<file path="src/rtl/common_pseudo_lru_alloc.sv">
// common_pseudo_lru_alloc
//   Victim allocator for small fully-associative tables. Tracks a valid bit per slot
//   and a heap-ordered tree pseudo-LRU. Each accepted request returns one slot one
//   cycle later. The slot is the lowest-index free slot when one exists, otherwise the
//   PLRU victim (flagged by rsp_evict). Hit touches and frees from the client keep the
//   state current. flush clears everything and blocks new requests.
// Ports
//   clk, resetn             clock, asynchronous active-low reset
//   req_valid / req_ready   allocation handshake (req_ready = !flush)
//   rsp_valid/addr/evict    registered response, one cycle after accept
//   touch_en / touch_addr   hit touch (ignored for free slots)
//   free_en / free_addr     invalidate a slot
//   flush                   synchronous clear of valid bits and tree
//   occupancy, full         registered valid-slot count and occupancy == N
module common_pseudo_lru_alloc #(
    parameter int SUBJECT_COUNT_LOG2 = 5
) (
    input  logic                         clk,
    input  logic                         resetn,
    input  logic                         req_valid,
    output logic                         req_ready,
    output logic                         rsp_valid,
    output logic [SUBJECT_COUNT_LOG2-1:0] rsp_addr,
    output logic                         rsp_evict,
    input  logic                         touch_en,
    input  logic [SUBJECT_COUNT_LOG2-1:0] touch_addr,
    input  logic                         free_en,
    input  logic [SUBJECT_COUNT_LOG2-1:0] free_addr,
    input  logic                         flush,
    output logic [SUBJECT_COUNT_LOG2:0]   occupancy,
    output logic                         full
);
    localparam int L = SUBJECT_COUNT_LOG2;
    localparam int N = 1 << L;

    // Tree nodes 1..N-1 (heap order). Bit 0 = victim lies in the lower-index half.
    logic [N-1:1] r_tree;
    logic [N-1:0] r_valid;
    logic         r_rsp_valid;
    logic [L-1:0] r_rsp_addr;
    logic         r_rsp_evict;
    logic [L:0]   r_occupancy;
    logic         r_full;

    logic         w_accept;
    logic         w_has_free;
    logic [L-1:0] w_free_idx;
    logic [L-1:0] w_pick;
    logic         w_evict;
    logic         w_eff_free;
    logic [N-1:1] w_tree_nxt;
    logic [N-1:0] w_valid_nxt;
    logic [L:0]   w_occ_nxt;

    // Point every node on slot s's root path away from s.
    function automatic logic [N-1:1] f_touch(input logic [N-1:1] t, input logic [L-1:0] s);
        logic [N-1:1] res;
        logic [L:0]   node;
        res  = t;
        node = {{L{1'b0}}, 1'b1};
        for (int lvl = 0; lvl < L; lvl++) begin
            res[node[L-1:0]] = ~s[L-1-lvl];
            node = {node[L-1:0], s[L-1-lvl]};
        end
        return res;
    endfunction

    // Walk from the root following node bits; the leaf index is the low L bits.
    function automatic logic [L-1:0] f_victim(input logic [N-1:1] t);
        logic [L:0] node;
        node = {{L{1'b0}}, 1'b1};
        for (int lvl = 0; lvl < L; lvl++) begin
            node = {node[L-1:0], t[node[L-1:0]]};
        end
        return node[L-1:0];
    endfunction

    always_comb begin
        w_has_free = 1'b0;
        w_free_idx = '0;
        for (int i = N - 1; i >= 0; i--) begin
            if (!r_valid[i]) begin
                w_has_free = 1'b1;
                w_free_idx = L'(i);
            end
        end
    end

    assign req_ready = ~flush;
    assign w_accept  = req_valid & ~flush;
    assign w_pick    = w_has_free ? w_free_idx : f_victim(r_tree);
    assign w_evict   = ~w_has_free;

    // A free aimed at the slot being re-allocated this edge loses to the allocation.
    assign w_eff_free = free_en & r_valid[free_addr] & ~(w_accept & (free_addr == w_pick));

    // Order within one edge: hit touch, then free, then the allocation's update.
    always_comb begin
        w_tree_nxt  = r_tree;
        w_valid_nxt = r_valid;
        if (touch_en && r_valid[touch_addr])
            w_tree_nxt = f_touch(w_tree_nxt, touch_addr);
        if (free_en)
            w_valid_nxt[free_addr] = 1'b0;
        if (w_accept) begin
            w_valid_nxt[w_pick] = 1'b1;
            w_tree_nxt          = f_touch(w_tree_nxt, w_pick);
        end
        if (flush) begin
            w_tree_nxt  = '0;
            w_valid_nxt = '0;
        end
    end

    always_comb begin
        w_occ_nxt = r_occupancy;
        if (flush)
            w_occ_nxt = '0;
        else if ((w_accept && !w_evict) && !w_eff_free)
            w_occ_nxt = r_occupancy + {{L{1'b0}}, 1'b1};
        else if (!(w_accept && !w_evict) && w_eff_free)
            w_occ_nxt = r_occupancy - {{L{1'b0}}, 1'b1};
    end

    always_ff @(posedge clk or negedge resetn) begin
        if (!resetn) begin
            r_tree      <= '0;
            r_valid     <= '0;
            r_rsp_valid <= 1'b0;
            r_rsp_addr  <= '0;
            r_rsp_evict <= 1'b0;
            r_occupancy <= '0;
            r_full      <= 1'b0;
        end else begin
            r_tree      <= w_tree_nxt;
            r_valid     <= w_valid_nxt;
            r_rsp_valid <= w_accept;
            if (w_accept) begin
                r_rsp_addr  <= w_pick;
                r_rsp_evict <= w_evict;
            end
            r_occupancy <= w_occ_nxt;
            // Occupancy never exceeds N, so its MSB alone marks full.
            r_full      <= w_occ_nxt[L];
        end
    end

    assign rsp_valid = r_rsp_valid;
    assign rsp_addr  = r_rsp_addr;
    assign rsp_evict = r_rsp_evict;
    assign occupancy = r_occupancy;
    assign full      = r_full;
endmodule

</file>
<file path="config.mk">
export PLATFORM = ihp-sg13g2
export DESIGN_NAME = common_pseudo_lru_alloc
export DESIGN_NICKNAME = d
export VERILOG_FILES = /design/src/rtl/common_pseudo_lru_alloc.sv
export SDC_FILE = /design/constraint.sdc
export NUM_CORES = 1
export LEC_CHECK = 0
export ABC_CLOCK_PERIOD_IN_PS = 4800
export BUFFER_PORTS_ARGS = -buffer_cell sg13g2_buf_2
export CAP_MARGIN = 20
export CORE_UTILIZATION = 55
export DETAILED_ROUTE_END_ITERATION = 7
export GPL_ROUTABILITY_DRIVEN = 0
export MAX_ROUTING_LAYER = Metal4
export PLACE_DENSITY = 0.78
export SLEW_MARGIN = 20
export SYNTH_ARGS = -nofsm -noshare
export SYNTH_HDL_FRONTEND = slang
export SYNTH_SLANG_ARGS = --single-unit
export TNS_END_PERCENT = 50
</file>
<file path="constraint.sdc">
create_clock -name clk -period 4.8 [get_ports clk]
set_input_delay 0.24 -clock clk [delete_from_list [all_inputs] [get_ports clk]]
set_output_delay 0.24 -clock clk [all_outputs]
set_load 0.02 [all_outputs]
</file>
# Word-level counts from Yosys, hierarchy flattened

Cells that the tools add are included.

Divide/modulo/power cells: 0
Mux-type cells: 114
Shift-type cells: 0
Add/subtract/negate cells: 2
Eq/ne operators: 1
Reductions and logical operators: 18
Bitwise logic cells: 20
Magnitude comparators: 25
$mul: 0

Operator list:

| operator              | number |
|---|---|
| $bwmux W31            | 8 |
| $mux W5               | 33 |
| $mux W32              | 3 |
| $mux W31              | 3 |
| $mux W1               | 49 |
| $lt A5 B6 Y1 const B  | 6 |
| $and A32 B32 Y32      | 1 |
| $not A32 Y32          | 1 |
| $or A32 B32 Y32       | 1 |
| $ge A5 B1 Y1 const B  | 4 |
| $lt A2 B6 Y1 const B  | 3 |
| $lt A3 B6 Y1 const B  | 3 |
| $lt A4 B6 Y1 const B  | 3 |
| $mux W6               | 3 |
| $logic_and A1 B1 Y1   | 14 |
| $not A1 Y1            | 13 |
| $bmux W1 S5           | 2 |
| $demux W1 S5          | 2 |
| $demux W1 S4          | 2 |
| $ge A4 B1 Y1 const B  | 2 |
| $add A6 B1 Y6 const B | 1 |
| $demux W1 S3          | 2 |
| $ge A3 B1 Y1 const B  | 2 |
| $reduce_bool A3 Y1    | 2 |
| 10 further kinds      | 17 |

Memories kept: 0
Output and inout port bits: 15
Word-level logic and storage cells: 188
Input port bits: 16
Latch bits: 0
Bits in writable memories: 0
ROM bits: 0
Register bits: 76

# Logic depth before layout (Yosys ltp)

Gate-level depths: netlist (run 1).

Depth in word-level cells: 43
Mapped depth: 14
Gate-level depth less buffers: 10

# Worst setup path after synthesis (run 1)

Ideal clock, no wire load.

Kind: flip-flop to flip-flop
From: reg r_valid[13]
To: reg r_occupancy[4] (netlist: occupancy[4])
Arrival: 1.897 ns
Cell stages (with the launch flop): 15
Required time: 4.678 ns
Path buffers: 4
Clock period less this slack: 2.019 ns
Library setup time: 0.122 ns
Setup slack: 2.781 ns
Cell sequence: dfrbpq_1 > buf_8 > nand4_1 > nor4_2 > and2_1 > buf_8 > a221oi_1 > buf_4 > xnor2_1 > nor4_2 > or2_1 > buf_8 > nand3_1 > a22oi_1 > mux2_1

Word-level cells in the longest chain between the ends: 23
Elaborated cells between the ends (all ways): 44
Those cells by class: eq/ne: 1; mux: 33; bitwise: 4; reduce/logical: 6

Ends and longest elaborated chain:

| item                                                    | RTL line | RTL |
|---|---|---|
| from (decl)                                             | 38       | `logic [N-1:0] r_valid;` |
| from (signal assigned)                                  | 136      | `r_valid <= w_valid_nxt;` |
| $mux W5 / $mux W1 (equally long branches) (14 in a row) | 82       | `if (!r_valid[i]) begin` |
| $mux W5                                                 | 91       | `assign w_pick = w_has_free ? w_free_idx : f_victim(r_tree);` |
| $eq A5 B5 Y1                                            | 95       | `assign w_eff_free = free_en & r_valid[free_addr] & ~(w_accept & (free_addr == w_pick));` |
| $and A1 B1 Y1                                           | 95       |  |
| $not A1 Y1                                              | 95       |  |
| $and A1 B1 Y1                                           | 95       |  |
| $logic_not A1 Y1                                        | 119      | `else if ((w_accept && !w_evict) && !w_eff_free)` |
| $logic_and A1 B1 Y1                                     | 119      |  |
| $mux W6                                                 | 119      |  |
| $mux W6                                                 | 117      | `if (flush)` |
| to (signal assigned)                                    | 142      | `r_occupancy <= w_occ_nxt;` |
| to (decl)                                               | 42       | `logic [L:0] r_occupancy;` |

Several ways; a longest one is shown, not always the timed one. The select of a mux whose other input is x is not followed.
A chain may end at the register's enable or synchronous reset.

# Final worst setup path (run 1)

From: reg r_valid[8]
To: reg r_tree[29] (netlist name)

Word-level cells in the longest chain between the ends: 17
Elaborated cells between the ends (all ways): 38
Those cells by class: order compare: 2; mux: 30; bitwise: 4; reduce/logical: 2

Ends and longest elaborated chain:

| item                                                                           | RTL line | RTL |
|---|---|---|
| $mux W5 / $mux W1 (equally long branches) (9 in a row)                         | 82       |  |
| $mux W5                                                                        | 91       |  |
| $lt A5 B6 Y1 (implied by the code), or another cell as far along               | 62       | `res[node[L-1:0]] = ~s[L-1-lvl];` |
| $logic_and A1 B1 Y1 (implied by the code) / $bwmux W31 (equally long branches) | 62       |  |
| $mux W1 (implied by the code) / $bwmux W31 (equally long branches)             | 62       |  |
| $demux W1 S4 / $bwmux W31 (equally long branches)                              | 62       |  |
| $bwmux W31                                                                     | 62       |  |
| $mux W31 (*)                                                                   | 105      | `if (w_accept) begin` |
| $mux W31 (*)                                                                   | 109      | `if (flush) begin` |
| net w_tree_nxt (one bit)                                                       | 51       | `logic [N-1:1] w_tree_nxt;` |
| to (signal assigned)                                                           | 135      | `r_tree <= w_tree_nxt;` |
| to (decl)                                                                      | 37       | `logic [N-1:1] r_tree;` |

The timed path passes the listed nets; every way through them passes the cells marked *. The select of a mux whose other input is x is not followed.

==> results of run 1 <==
## metrics by stage
step	util [%]	std cells	instance area (µm²)
after floorplan	-	687	10000
after global placement	55.72	694	9908
after detailed placement	55.72	694	9908
after CTS	58.05	715	10320
after global routing	58.05	715	10320
final	58.05	715	10320
## final cells by class
class,count,area [µm²],area share [%]
multi-input combinational,512,5425,52.56
sequential,76,3723,36.07
clock inverter,4,21.77,0.2109
clock buffer,17,391.9,3.797
timing repair buffer,71,569.7,5.519
inverter,35,190.5,1.846
## critical path, stage by stage (launching register included)
cell	delay [ps]
sg13g2_dfrbpq_1	290
sg13g2_nand4_1	270
sg13g2_nor4_2	270
sg13g2_o21ai_1	290
sg13g2_nor2_1	250
sg13g2_nand2b_1	200
sg13g2_nor2_1	360
sg13g2_nand2_1	150
sg13g2_mux2_1	160
sg13g2_and2_1	80
## placed cells by master, fill, tap and decap left out, drive strengths merged
cell | Yosys | routed
a21o | 3 | 3
a21oi | 72 | 72
a221oi | 14 | 14
a22oi | 7 | 7
and2 | 22 | 22
and3 | 7 | 7
and4 | 1 | 1
buf | 64 | 88
dfrbpq | 76 | 76
inv | 35 | 39
mux2 | 17 | 17
mux4 | 20 | 20
nand2 | 78 | 78
nand2b | 29 | 29
nand3 | 29 | 29
nand3b | 8 | 8
nand4 | 15 | 15
nor2 | 63 | 63
nor2b | 20 | 20
nor3 | 12 | 12
nor4 | 7 | 7
o21ai | 69 | 69
or2 | 10 | 10
or3 | 3 | 3
or4 | 3 | 3
xnor2 | 1 | 1
xor2 | 2 | 2
## power by group through the flow
stage / sequential [mW] / combinational [mW] / clock (mW)
after floorplan: 0.880 / 0.0728 / 0
after global placement: 0.878 / 0.108 / 0
after detailed placement: 0.879 / 0.111 / 0
after CTS: 0.869 / 0.111 / 0.438
after global routing: 0.870 / 0.121 / 0.466
final: 0.869 / 0.113 / 0.435
## routing by layer
| layer | up-vias | share of wire (%) | global-route usage, % |
|---|---|---|---|
| Metal3 | 359 | 44 | 16.46 |
| Metal2 | 2499 | 48 | 27.65 |
| Metal4 | 0 | 8.8 | 1.107 |
| Metal1 | 2520 | - | - |
| Metal5 | - | 0 | - |
## cells by family (layout without fill, tap and decap cells)
family | count (synthesis) | in the layout | synth area share, %
simple gates | 307 | 307 | 27.02
compound gates | 165 | 165 | 16.07
buf+inv | 99 | 127 | 8.560
flops | 76 | 76 | 37.22
mux | 37 | 37 | 10.70
xor+xnor | 3 | 3 | 0.4353
## path summary, 6_finish.rpt
path	startpoint	to	slack, ps	cells after the start
hold reg to reg	rsp_addr[1]	rsp_addr[1]	290	2
setup reg to reg	r_valid[8]	r_tree[29]	2380	9
min in group clk	req_valid	r_tree[1]	160	3
max in group asynchronous	resetn	r_valid[1]	3870	4
hold / removal	resetn	r_tree[14]	120	1
setup / recovery	r_valid[8]	r_tree[29]	2380	9
## Yosys cell counts (17+ instances only)
| cell type | instances |
|---|---|
| sg13g2_buf_1 | 40 |
| sg13g2_nand2b_1 | 29 |
| sg13g2_and2_1 | 22 |
| sg13g2_nand2_1 | 78 |
| sg13g2_nand3_1 | 29 |
| sg13g2_inv_1 | 35 |
| sg13g2_o21ai_1 | 69 |
| sg13g2_a21oi_1 | 70 |
| sg13g2_nor2b_1 | 19 |
| sg13g2_mux2_1 | 17 |
| sg13g2_nor2_1 | 62 |
| sg13g2_dfrbpq_1 | 76 |
| sg13g2_mux4_1 | 20 |
## flip-flops by register name (all words and copies together), names as in the netlist
| signal | count |
|---|---|
| r_tree | 31 |
| rsp_evict | 1 |
| r_valid | 32 |
| full | 1 |
| rsp_addr | 5 |
| rsp_valid | 1 |
| occupancy | 5 |
==> results by group, run 1 <==
Die
  • Die X: 169.9 µm
  • Die span in y: 169.9 µm
  • Number of well-tap cells placed: 0
  • Die Area: 28860 µm²
  • Core Rows: 35
  • Effective utilization at floorplan: 56.27%
  • Count of pins on the block boundary: 31
  • Core ar.: 17780 µm²

Timing
  • Setup Skew: 14.36 ps
  • Final number of hold-violating endpoints: 0
  • Shortest period the worst path allows: 2424 ps
  • Max Clk Rate: 0.4125 GHz
  • Total setup violations reported at the end of the flow: 0
  • Worst slew slack as a fraction of its limit: 79.77%
  • Worst-case hold slack: 120.0 ps
  • Post-route worst setup slack: 2376 ps
  • Pins over their fanout limit: 1
  • Share of the clock period used by the worst path after layout: 50.50%
  • Final Max Slew Viols: 0
  • Slew at the pin closest to its max-slew limit: 507.2 ps
  • Setup tns final: 0 ps
  • Setup repair after global routing missed its margin: no

Worst setup path
  • CP Class: reg -> reg
  • Maximum fanout count along the critical path: 7
  • Required @ worst endpoint: 5030 ps
  • Setup crit start kind: register
  • Data arrival at the endpoint of the critical path: 2650 ps
  • Kind of capture point of the worst setup path: register

Global route
  • First-pass GRT wire length: 35810 µm
  • Maximum number of pins on one net before global-route repair: 17
  • GRT overflow: 0
  • Combined global-route utilization of all metal layers: 15.20%
  • Number of antenna violations at the first check in global routing: 0
  • Number of global-route vias before repair: 5206

Synth
  • Cell type with the highest aggregate area in the netlist: sg13g2_dfrbpq_1
  • Post-Synthesis Net Count: 703
  • Distinct cells, synth: 35
  • Avg Synthesized Cell Area: 14.56 µm²
  • Leading register cell type out of synthesis: sg13g2_dfrbpq_1
  • Area of the mapped netlist: 10000 µm²
  • Share of the synthesized area in the top cell type: 37.22%
  • Number of instances in the synthesized netlist: 687
  • Yosys warning count: 1
  • Most area-consuming cells after synthesis: sg13g2_dfrbpq_1, sg13g2_mux4_1, sg13g2_a21oi_1
  • Share of the yosys chip area belonging to registers: 37.22%
  • Register bit count reported by yosys: 76

Route
  • Number of search-and-repair iterations in the first detailed-routing pass: 5
  • Metal4 WL post-DR: 2018 µm
  • Average routed wire per standard cell: 32.09 µm
  • Metal2 wire length: 10910 µm
  • Number of violations reported at the end of detailed-routing iteration 0: 602
  • Total length of routed wires: 22950 µm
  • Count of nets left with antenna violations after detail routing: 0
  • Metal3 WL post-DR: 10020 µm
  • Avg Vias per Cell: 7.522
  • DRC errors left: 0
  • Vias after detailed routing: 5378

Power and ir drop
  • Clock power frac: 30.7%
  • Power density relative to cell area: 137.3 nW/µm²
  • Proportion of power drawn by combinational gates: 8.0%
  • Total power after layout: 1.418 mW
  • Switching part of the total power: 17.84%
  • Sw power: 252.8 µW
  • VDD IR max: 1.827 mV
  • Cell-internal power: 1.164 mW
  • Total leakage power: 511.7 nW
  • Sequential power share: 61.3%

Outcome
  • Result of the run: complete, but fails checks
  • Violated checks: max-fanout violations

Clocking
  • Clock latency reported for the late side of the worst-skew pair: 350 ps
  • TritonCTS Buffers: 17
  • Post-CTS Setup Inserts: 0
  • CTS tree: built
  • Library cell used as clock root buffer: sg13g2_buf_4
  • Clock-pin transition on the worst setup and hold timing paths: 40 ps
  • Maximum clock path buffer count: 2
  • Post_cts resized: 0
  • Hold-fix buffer count after cts: 0
  • Number of sinks driven by the clock tree: 76
  • Number of H-tree levels: 4

Placement
  • HPWL after detailed placement: 17660 µm
  • Worst Setup Slack post-DPL: 2432 ps
  • Number of I/O port buffers: 30

Cells and area
  • Fraction of final layout cells sized beyond drive strength 1: 7.692%
  • Area added between synthesis and finish: 3.174%
  • Layout fillers: 971
  • Number of nets in the finished design: 729
  • Diode insertion count for antenna repair: 0

Flow run
  • Count of maximum capacitance violations: 0

Hold path
  • Hold Crit Class: in -> async
(Power assumes the default switching activity.)
==> inputs of run 2 (changes only) <==
ABC_AREA = 1   (was not set)
ABC_CLOCK_PERIOD_IN_PS = 2100   (was 4800)
PLACE_DENSITY = 0.82   (was 0.78)
clock period = 2.1 ns   (was 4.8 ns; I/O delays follow)
==> run 2 against run 1 <==
The run ends with max-fanout violations, negative setup slack unresolved. Maximum frequency shrank 11%. Flip-flop and latch count unchanged. Non-clock buffer count is 159 higher. Critical endpoint is now occupancy[4]. Largest cell class unchanged. Highest routed layer unchanged.
==> results by group, run 2 <==
Worst setup path
  • CP Class: reg -> reg (unchanged)
  • Data arrival at the endpoint of the critical path: 2940 ps (was 2650 ps)
  • Setup crit start kind: register (unchanged)
  • Cell with the biggest individual delay on the critical path: sg13g2_dfrbpq_2 (was sg13g2_nor2_1)
  • Highest cell delay on the worst timing path: 230 ps (was 360 ps)
  • Maximum fanout count along the critical path: 5 (was 7)
  • Required @ worst endpoint: 2310 ps (was 5030 ps)
  • Kind of capture point of the worst setup path: register (unchanged)

Timing
  • Setup Skew: 6.729 ps (was 14.36 ps)
  • Setup repair after global routing missed its margin: yes (was no)
  • Max Clk Rate: 0.3660 GHz (was 0.4125 GHz)
  • Final number of hold-violating endpoints: 0 (unchanged)
  • Worst slew slack as a fraction of its limit: 84.67% (was 79.77%)
  • Setup tns final: -13830 ps (was 0 ps)
  • Final Max Slew Viols: 0 (unchanged)
  • Pins over their fanout limit: 1 (unchanged)
  • Worst-case hold slack: 54.27 ps (was 120.0 ps)
  • Share of the clock period used by the worst path after layout: 130.1% (was 50.50%)
  • Shortest period the worst path allows: 2732 ps (was 2424 ps)
  • Post-route worst setup slack: -632.1 ps (was 2376 ps)
  • Slew at the pin closest to its max-slew limit: 384.4 ps (was 507.2 ps)
  • Total setup violations reported at the end of the flow: 53 (was 0)

Global route
  • Combined global-route utilization of all metal layers: 17.75% (was 15.20%)
  • GRT overflow: 0 (unchanged)
  • Number of antenna violations at the first check in global routing: 0 (unchanged)
  • Maximum number of pins on one net before global-route repair: 17 (unchanged)
  • Number of global-route vias before repair: 5838 (was 5206)
  • First-pass GRT wire length: 39180 µm (was 35810 µm)

Route
  • Average routed wire per standard cell: 26.76 µm (was 32.09 µm)
  • Number of violations reported at the end of detailed-routing iteration 0: 818 (was 602)
  • Number of search-and-repair iterations in the first detailed-routing pass: 5 (unchanged)
  • DRC errors left: 0 (unchanged)
  • Count of nets left with antenna violations after detail routing: 0 (unchanged)
  • Avg Vias per Cell: 6.808 (was 7.522)
  • Total length of routed wires: 25910 µm (was 22950 µm)
  • Vias after detailed routing: 6590 (was 5378)

Cells and area
  • Footprint of the multi-input gates: 4895 µm² (was 5425 µm²)
  • Diode insertion count for antenna repair: 0 (unchanged)
  • Largest registers ranked by flip-flop count: r_valid: 32 flops, r_tree: 31 flops (unchanged)
  • Number of nets in the finished design: 973 (was 729)
  • Layout fillers: 776 (was 971)
  • Max FFs per register: 32 (unchanged)
  • Fraction of final layout cells sized beyond drive strength 1: 15.81% (was 7.692%)
  • Area added between synthesis and finish: 25.04% (was 3.174%)
  • Leading cell type in the layout, fill and taps excluded: sg13g2_buf_1 (was sg13g2_nand2_1)
  • Commonest cells after routing, fill and taps aside: sg13g2_buf_1, sg13g2_nand2_1, sg13g2_inv_1 (was sg13g2_nand2_1, sg13g2_dfrbpq_1, sg13g2_a21oi_1)
  • Final std cells w/o fill: 968 (was 715)
  • Total area of sequential cells: 3729 µm² (was 3723 µm²)
  • Biggest register: r_valid (unchanged)

Synth
  • Distinct cells, synth: 29 (was 35)
  • Share of the synthesized area in the top cell type: 40.24% (was 37.22%)
  • Area of the mapped netlist: 9253 µm² (was 10000 µm²)
  • Avg Synthesized Cell Area: 12.54 µm² (was 14.56 µm²)
  • Cell type with the highest aggregate area in the netlist: sg13g2_dfrbpq_1 (unchanged)
  • Yosys warning count: 1 (unchanged)
  • Post-Synthesis Net Count: 754 (was 703)
  • Number of instances in the synthesized netlist: 738 (was 687)
  • Register bit count reported by yosys: 76 (unchanged)
  • Share of the yosys chip area belonging to registers: 40.24% (was 37.22%)
  • Most instantiated cells after synthesis: sg13g2_nand2_1, sg13g2_nor2_1, sg13g2_inv_1, sg13g2_o21ai_1 (was sg13g2_nand2_1, sg13g2_dfrbpq_1, sg13g2_a21oi_1, sg13g2_o21ai_1, sg13g2_nor2_1)
  • Most area-consuming cells after synthesis: sg13g2_dfrbpq_1, sg13g2_nand2_1, sg13g2_o21ai_1 (was sg13g2_dfrbpq_1, sg13g2_mux4_1, sg13g2_a21oi_1)
  • Most common cell in the synthesized netlist: sg13g2_nand2_1 (unchanged)
  • Leading register cell type out of synthesis: sg13g2_dfrbpq_1 (unchanged)

Hold path
  • Hold Crit Class: in -> async (unchanged)

Placement
  • Number of cells after detailed placement: 920 (was 694)
  • HPWL after detailed placement: 19600 µm (was 17660 µm)
  • Number of I/O port buffers: 30 (unchanged)

Die
  • Die span in y: 164.7 µm (was 169.9 µm)
  • Effective utilization at floorplan: 57.45% (was 56.27%)
  • Count of pins on the block boundary: 31 (unchanged)
  • Core Rows: 33 (was 35)
  • Die Area: 27130 µm² (was 28860 µm²)
  • Number of well-tap cells placed: 0 (unchanged)
  • Die X: 164.7 µm (was 169.9 µm)
  • Core ar.: 16110 µm² (was 17780 µm²)

Power and ir drop
  • Power density relative to cell area: 315.5 nW/µm² (was 137.3 nW/µm²)
  • VDD IR max: 5.626 mV (was 1.827 mV)
  • Total leakage power: 347.8 nW (was 511.7 nW)
  • Total power after layout: 3.651 mW (was 1.418 mW)

Clocking
  • Number of sinks driven by the clock tree: 76 (unchanged)
  • TritonCTS Buffers: 17 (unchanged)
  • CTS tree: built (unchanged)
  • Maximum clock path buffer count: 2 (unchanged)
  • Clock latency reported for the late side of the worst-skew pair: 340 ps (was 350 ps)
  • Number of H-tree levels: 4 (unchanged)
  • Clock-pin transition on the worst setup and hold timing paths: 40 ps (about the same)
  • Library cell used as clock root buffer: sg13g2_buf_4 (unchanged)

Outcome
  • Result of the run: complete, but fails checks (unchanged)
  • Violated checks: max-fanout violations, negative setup slack (was max-fanout violations)

Flow run
  • Count of maximum capacitance violations: 0 (unchanged)
run 2: worst max-delay path: cells and delay by family, from the launching register on:
kind,cells,cell delay [ps]
AOI/OAI and AO/OA,7,540
xor gates and xnor gates,1,170
buffers and inverters,3,180
DFF,1,230
and+or+nand+nor,17,1490
run 2: area by class of cell:
type                    count  share of cell area (%)
clock buffers              26                   3.952
clock inverters             4                  0.1882
inverters                  98                   4.955
multi-input cells         534                   42.31
flip-flops and latches     76                   32.23
repair buffers            230                   16.37
run 2: kinds of logic (layout without fill, tap and decap cells):
logic type	count (synthesis)	after routing	synth area share [%]
AND/OR/NAND/NOR	320	320	27.96
flip-flops	76	76	40.24
XOR/XNOR	6	6	0.9413
AO/OA/AOI/OAI	208	208	21.91
buffers and inverters	128	358	8.942
run 2: worst paths after layout:
kind,from,endpoint,depth (start not counted),slack [ps]
worst max-delay path,r_tree[1],occupancy[4],28,-630
worst min-delay path,resetn,r_valid[11],1,50
worst max register to register,r_tree[1],occupancy[4],28,-630
worst min register to register,rsp_evict,rsp_evict,2,300
max in group asynchronous,resetn,rsp_addr[2],3,1500
min in group clk,flush,rsp_valid,3,90
run 2: per-layer routing:
layer   part of all wire [%]  vias up  routed length (µm)  global-route usage (%)
Metal5                     0        -                   0                       -
Metal1                     -     2993                   -                       -
Metal2                    44     2945               11410                   32.47
Metal4                    15        0                3873                   2.248
Metal3                    41      652               10620                   18.36
run 2: repair_timing:
item | 4_1_cts | 5_1_grt
gates resized for setup | 18 | 60
pin swaps | 8 | 19
setup buffers | 8 | 11
setup endpoints to repair | 59 | 66
hold buffers | 1 | 0
endpoints found under the hold margin | 1 | 0
run 2: through the flow:
step | setup slack, ps | instance area, µm² | util (%)
6_report | -632.1 | 11570 | 71.84
5_1_grt | -867.3 | 11570 | 71.84
4_1_cts | -513.0 | 11260 | 69.91
3_5_place_dp | -566.5 | 10640 | 66.08
3_3_place_gp | -422.6 | 10640 | 66.08
2_1_floorplan | -285.3 | 9268 | -
run 2: power by group:
group          internal, mW  switching [mW]  total, mW
sequential             2.04          0.0349       2.07
clock                 0.628           0.429       1.06
combinational         0.192           0.331      0.522
==> inputs of run 3 (changes only) <==
CORE_UTILIZATION = 56   (was 55)
PLACE_DENSITY = 0.88   (was 0.82)
==> run 3 against run 2 <==
The flow still finishes with violations (max-fanout violations, negative setup slack). Wire length rose by 25%. Cell area rose by 5.7%. Global-route usage rose by 2.9 points. Sequential share of layout area fell by 1.7 points. Core utilization rose by 4.7 points. Maximum frequency fell by 11%. Cell count rose by 1.5%. Highest routed layer unchanged.
==> results by group, run 3 (synthesis results as in run 2) <==
Timing
  • Final Max Slew Viols: 0 (unchanged)
  • Shortest period the worst path allows: 3085 ps (was 2732 ps)
  • Setup tns final: -24310 ps (was -13830 ps)
  • Total setup violations reported at the end of the flow: 63 (was 53)
  • Share of the clock period used by the worst path after layout: 146.9% (was 130.1%)
  • Worst slew slack as a fraction of its limit: 82.10% (was 84.67%)
  • Setup repair after global routing missed its margin: yes (unchanged)
  • Max Clk Rate: 0.3241 GHz (was 0.3660 GHz)
  • Pins over their fanout limit: 1 (unchanged)
  • Final number of hold-violating endpoints: 0 (unchanged)
  • Worst-case hold slack: 102.2 ps (was 54.27 ps)
  • Slew at the pin closest to its max-slew limit: 448.7 ps (was 384.4 ps)
  • Setup Skew: 11.19 ps (was 6.729 ps)
  • Post-route worst setup slack: -985.4 ps (was -632.1 ps)

Power and ir drop
  • Total leakage power: 335.3 nW (was 347.8 nW)
  • VDD IR max: 5.864 mV (was 5.626 mV)
  • Power density relative to cell area: 312.0 nW/µm² (was 315.5 nW/µm²)
  • Proportion of power drawn by combinational gates: 16.4% (was 14.3%)
  • Sequential power share: 54.6% (was 56.7%)
  • Clock power frac: 28.9% (was 29.0%)
  • Sw power: 904.1 µW (was 794.2 µW)
  • Switching part of the total power: 23.69% (was 21.75%)
  • Cell-internal power: 2.911 mW (was 2.856 mW)
  • Total power after layout: 3.816 mW (was 3.651 mW)

Worst setup path
  • Crit path buf inv count: 3 (unchanged)
  • Data arrival at the endpoint of the critical path: 3310 ps (was 2940 ps)
  • Cell type group with the largest total delay on the critical path: simple AND/OR/NAND/NOR gates (unchanged)
  • Required @ worst endpoint: 2330 ps (was 2310 ps)
  • Kind of capture point of the worst setup path: register (unchanged)
  • Highest cell delay on the worst timing path: 230 ps (about the same)
  • Setup crit start kind: register (unchanged)
  • Cell with the biggest individual delay on the critical path: sg13g2_dfrbpq_2 (unchanged)
  • Worst reg-to-reg path cell count: 28 (unchanged)
  • CP Class: reg -> reg (unchanged)
  • Maximum fanout count along the critical path: 8 (was 5)
  • Logic depth of the worst path, buffers included: 28 (unchanged)
  • CP most frequent cell: sg13g2_nand2_2

Global route
  • First-pass GRT wire length: 44580 µm (was 39180 µm)
  • GRT overflow: 0 (unchanged)
  • Number of global-route vias before repair: 6473 (was 5838)
  • Number of antenna violations at the first check in global routing: 0 (unchanged)
  • Combined global-route utilization of all metal layers: 20.67% (was 17.75%)
  • Maximum number of pins on one net before global-route repair: 17 (unchanged)

Cells and area
  • Number of nets in the finished design: 986 (was 973)
  • Diode insertion count for antenna repair: 0 (unchanged)
  • Share of the core filled with cells: 76.50% (was 71.84%)
  • Largest registers ranked by flip-flop count: r_valid: 32 flops, r_tree: 31 flops (unchanged)
  • Final standard cell area without fillers: 12230 µm² (was 11570 µm²)
  • Area added between synthesis and finish: 32.16% (was 25.04%)
  • Commonest cells after routing, fill and taps aside: sg13g2_buf_1, sg13g2_o21ai_1, sg13g2_inv_1 (was sg13g2_buf_1, sg13g2_nand2_1, sg13g2_inv_1)
  • Leading cell type in the layout, fill and taps excluded: sg13g2_buf_1 (unchanged)
  • Fraction of final layout cells sized beyond drive strength 1: 23.19% (was 15.81%)
  • Max FFs per register: 32 (unchanged)
  • Layout fillers: 587 (was 776)
  • Biggest register: r_valid (unchanged)

Outcome
  • Violated checks: max-fanout violations, negative setup slack (unchanged)
  • Result of the run: complete, but fails checks (unchanged)

Flow run
  • Count of maximum capacitance violations: 0 (unchanged)

Clocking
  • Library cell used as clock root buffer: sg13g2_buf_4 (unchanged)
  • TritonCTS Buffers: 17 (unchanged)
  • Clock-pin transition on the worst setup and hold timing paths: 40 ps (about the same)
  • Number of sinks driven by the clock tree: 76 (unchanged)
  • CTS tree: built (unchanged)
  • Clock latency reported for the late side of the worst-skew pair: 350 ps (was 340 ps)
  • Maximum clock path buffer count: 2 (unchanged)
  • Number of H-tree levels: 4 (unchanged)

Die
  • Die Area: 26750 µm² (was 27130 µm²)
  • Die span in y: 163.5 µm (was 164.7 µm)
  • Number of well-tap cells placed: 0 (unchanged)
  • Count of pins on the block boundary: 31 (unchanged)
  • Die X: 163.5 µm (was 164.7 µm)
  • Effective utilization at floorplan: 57.88% (was 57.45%)
  • Core Rows: 33 (unchanged)
  • Core ar.: 15990 µm² (was 16110 µm²)

Hold path
  • Hold path cells: 4
  • Hold Crit Class: in -> reg (was in -> async)

Route
  • Avg Vias per Cell: 7.616 (was 6.808)
  • Vias after detailed routing: 7487 (was 6590)
  • Total length of routed wires: 32510 µm (was 25910 µm)
  • DRC errors left: 0 (unchanged)
  • Average routed wire per standard cell: 33.07 µm (was 26.76 µm)
  • Count of nets left with antenna violations after detail routing: 0 (unchanged)
  • Number of search-and-repair iterations in the first detailed-routing pass: 7 (was 5)
  • Number of violations reported at the end of detailed-routing iteration 0: 1216 (was 818)

Placement
  • Number of I/O port buffers: 30 (unchanged)
  • Placed Area: 10590 µm² (was 10640 µm²)
  • HPWL after detailed placement: 19870 µm (was 19600 µm)
run 3: what timing repair did:
action / CTS / global route
endpoints found under the hold margin: 1 / 1
gates resized for setup: 96 / 84
hold buffers: 1 / 1
endpoints found under the setup margin: 59 / 67
pin swaps: 8 / 30
setup buffers: 18 / 26
run 3: cell type report:
| type | count | area (µm²) | share of cell area [%] |
|---|---|---|---|
| multi-input combinational | 534 | 5191 | 42.45 |
| clock inverter | 4 | 21.77 | 0.1780 |
| clock buffer | 28 | 471.7 | 3.858 |
| inverter | 98 | 600.6 | 4.911 |
| sequential | 76 | 3729 | 30.49 |
| timing repair buffer | 243 | 2215 | 18.12 |
run 3: stage by stage:
stage                     worst slack [ps]  std cells
final                               -985.4        983
after global routing                 -1146        983
after CTS                           -594.4        963
after detailed placement            -609.8        914
after global placement              -416.1        914
after floorplan                     -285.3        738
run 3: final timing paths:
path	start	end	slack, ps
hold reg to reg	rsp_addr[4]	rsp_addr[4]	290
hold / removal	touch_en	r_tree[1]	100
setup / recovery	r_tree[1]	occupancy[4]	-990
setup reg to reg	r_tree[1]	occupancy[4]	-990
max in group asynchronous	resetn	rsp_addr[4]	1110
min in group asynchronous	resetn	r_valid[15]	360
run 3: worst min-delay path: cells and delay by family:
family / cells / cell delay (ps)
simple gates: 1 / 60
compound gates: 1 / 80
buf+inv: 2 / 170
run 3: power by group through the flow:
| stage | sequential (mW) | combinational (mW) | clock [mW] |
|---|---|---|---|
| after global placement | 2.09 | 0.439 | 0 |
| after global routing | 2.09 | 0.664 | 1.15 |
| final | 2.08 | 0.627 | 1.10 |
| after CTS | 2.07 | 0.536 | 1.07 |
| after detailed placement | 2.09 | 0.468 | 0 |
| after floorplan | 2.11 | 0.249 | 0 |
run 3: routing by layer:
metal | part of all wire [%] | global-route usage (%) | routed length (µm) | vias to the layer above
Metal4 | 23 | 5.188 | 7476 | 0
Metal3 | 37 | 19.69 | 11960 | 1157
Metal2 | 40 | 37.41 | 13070 | 3311
Metal5 | 0 | - | 0 | -
Metal1 | - | - | - | 3019
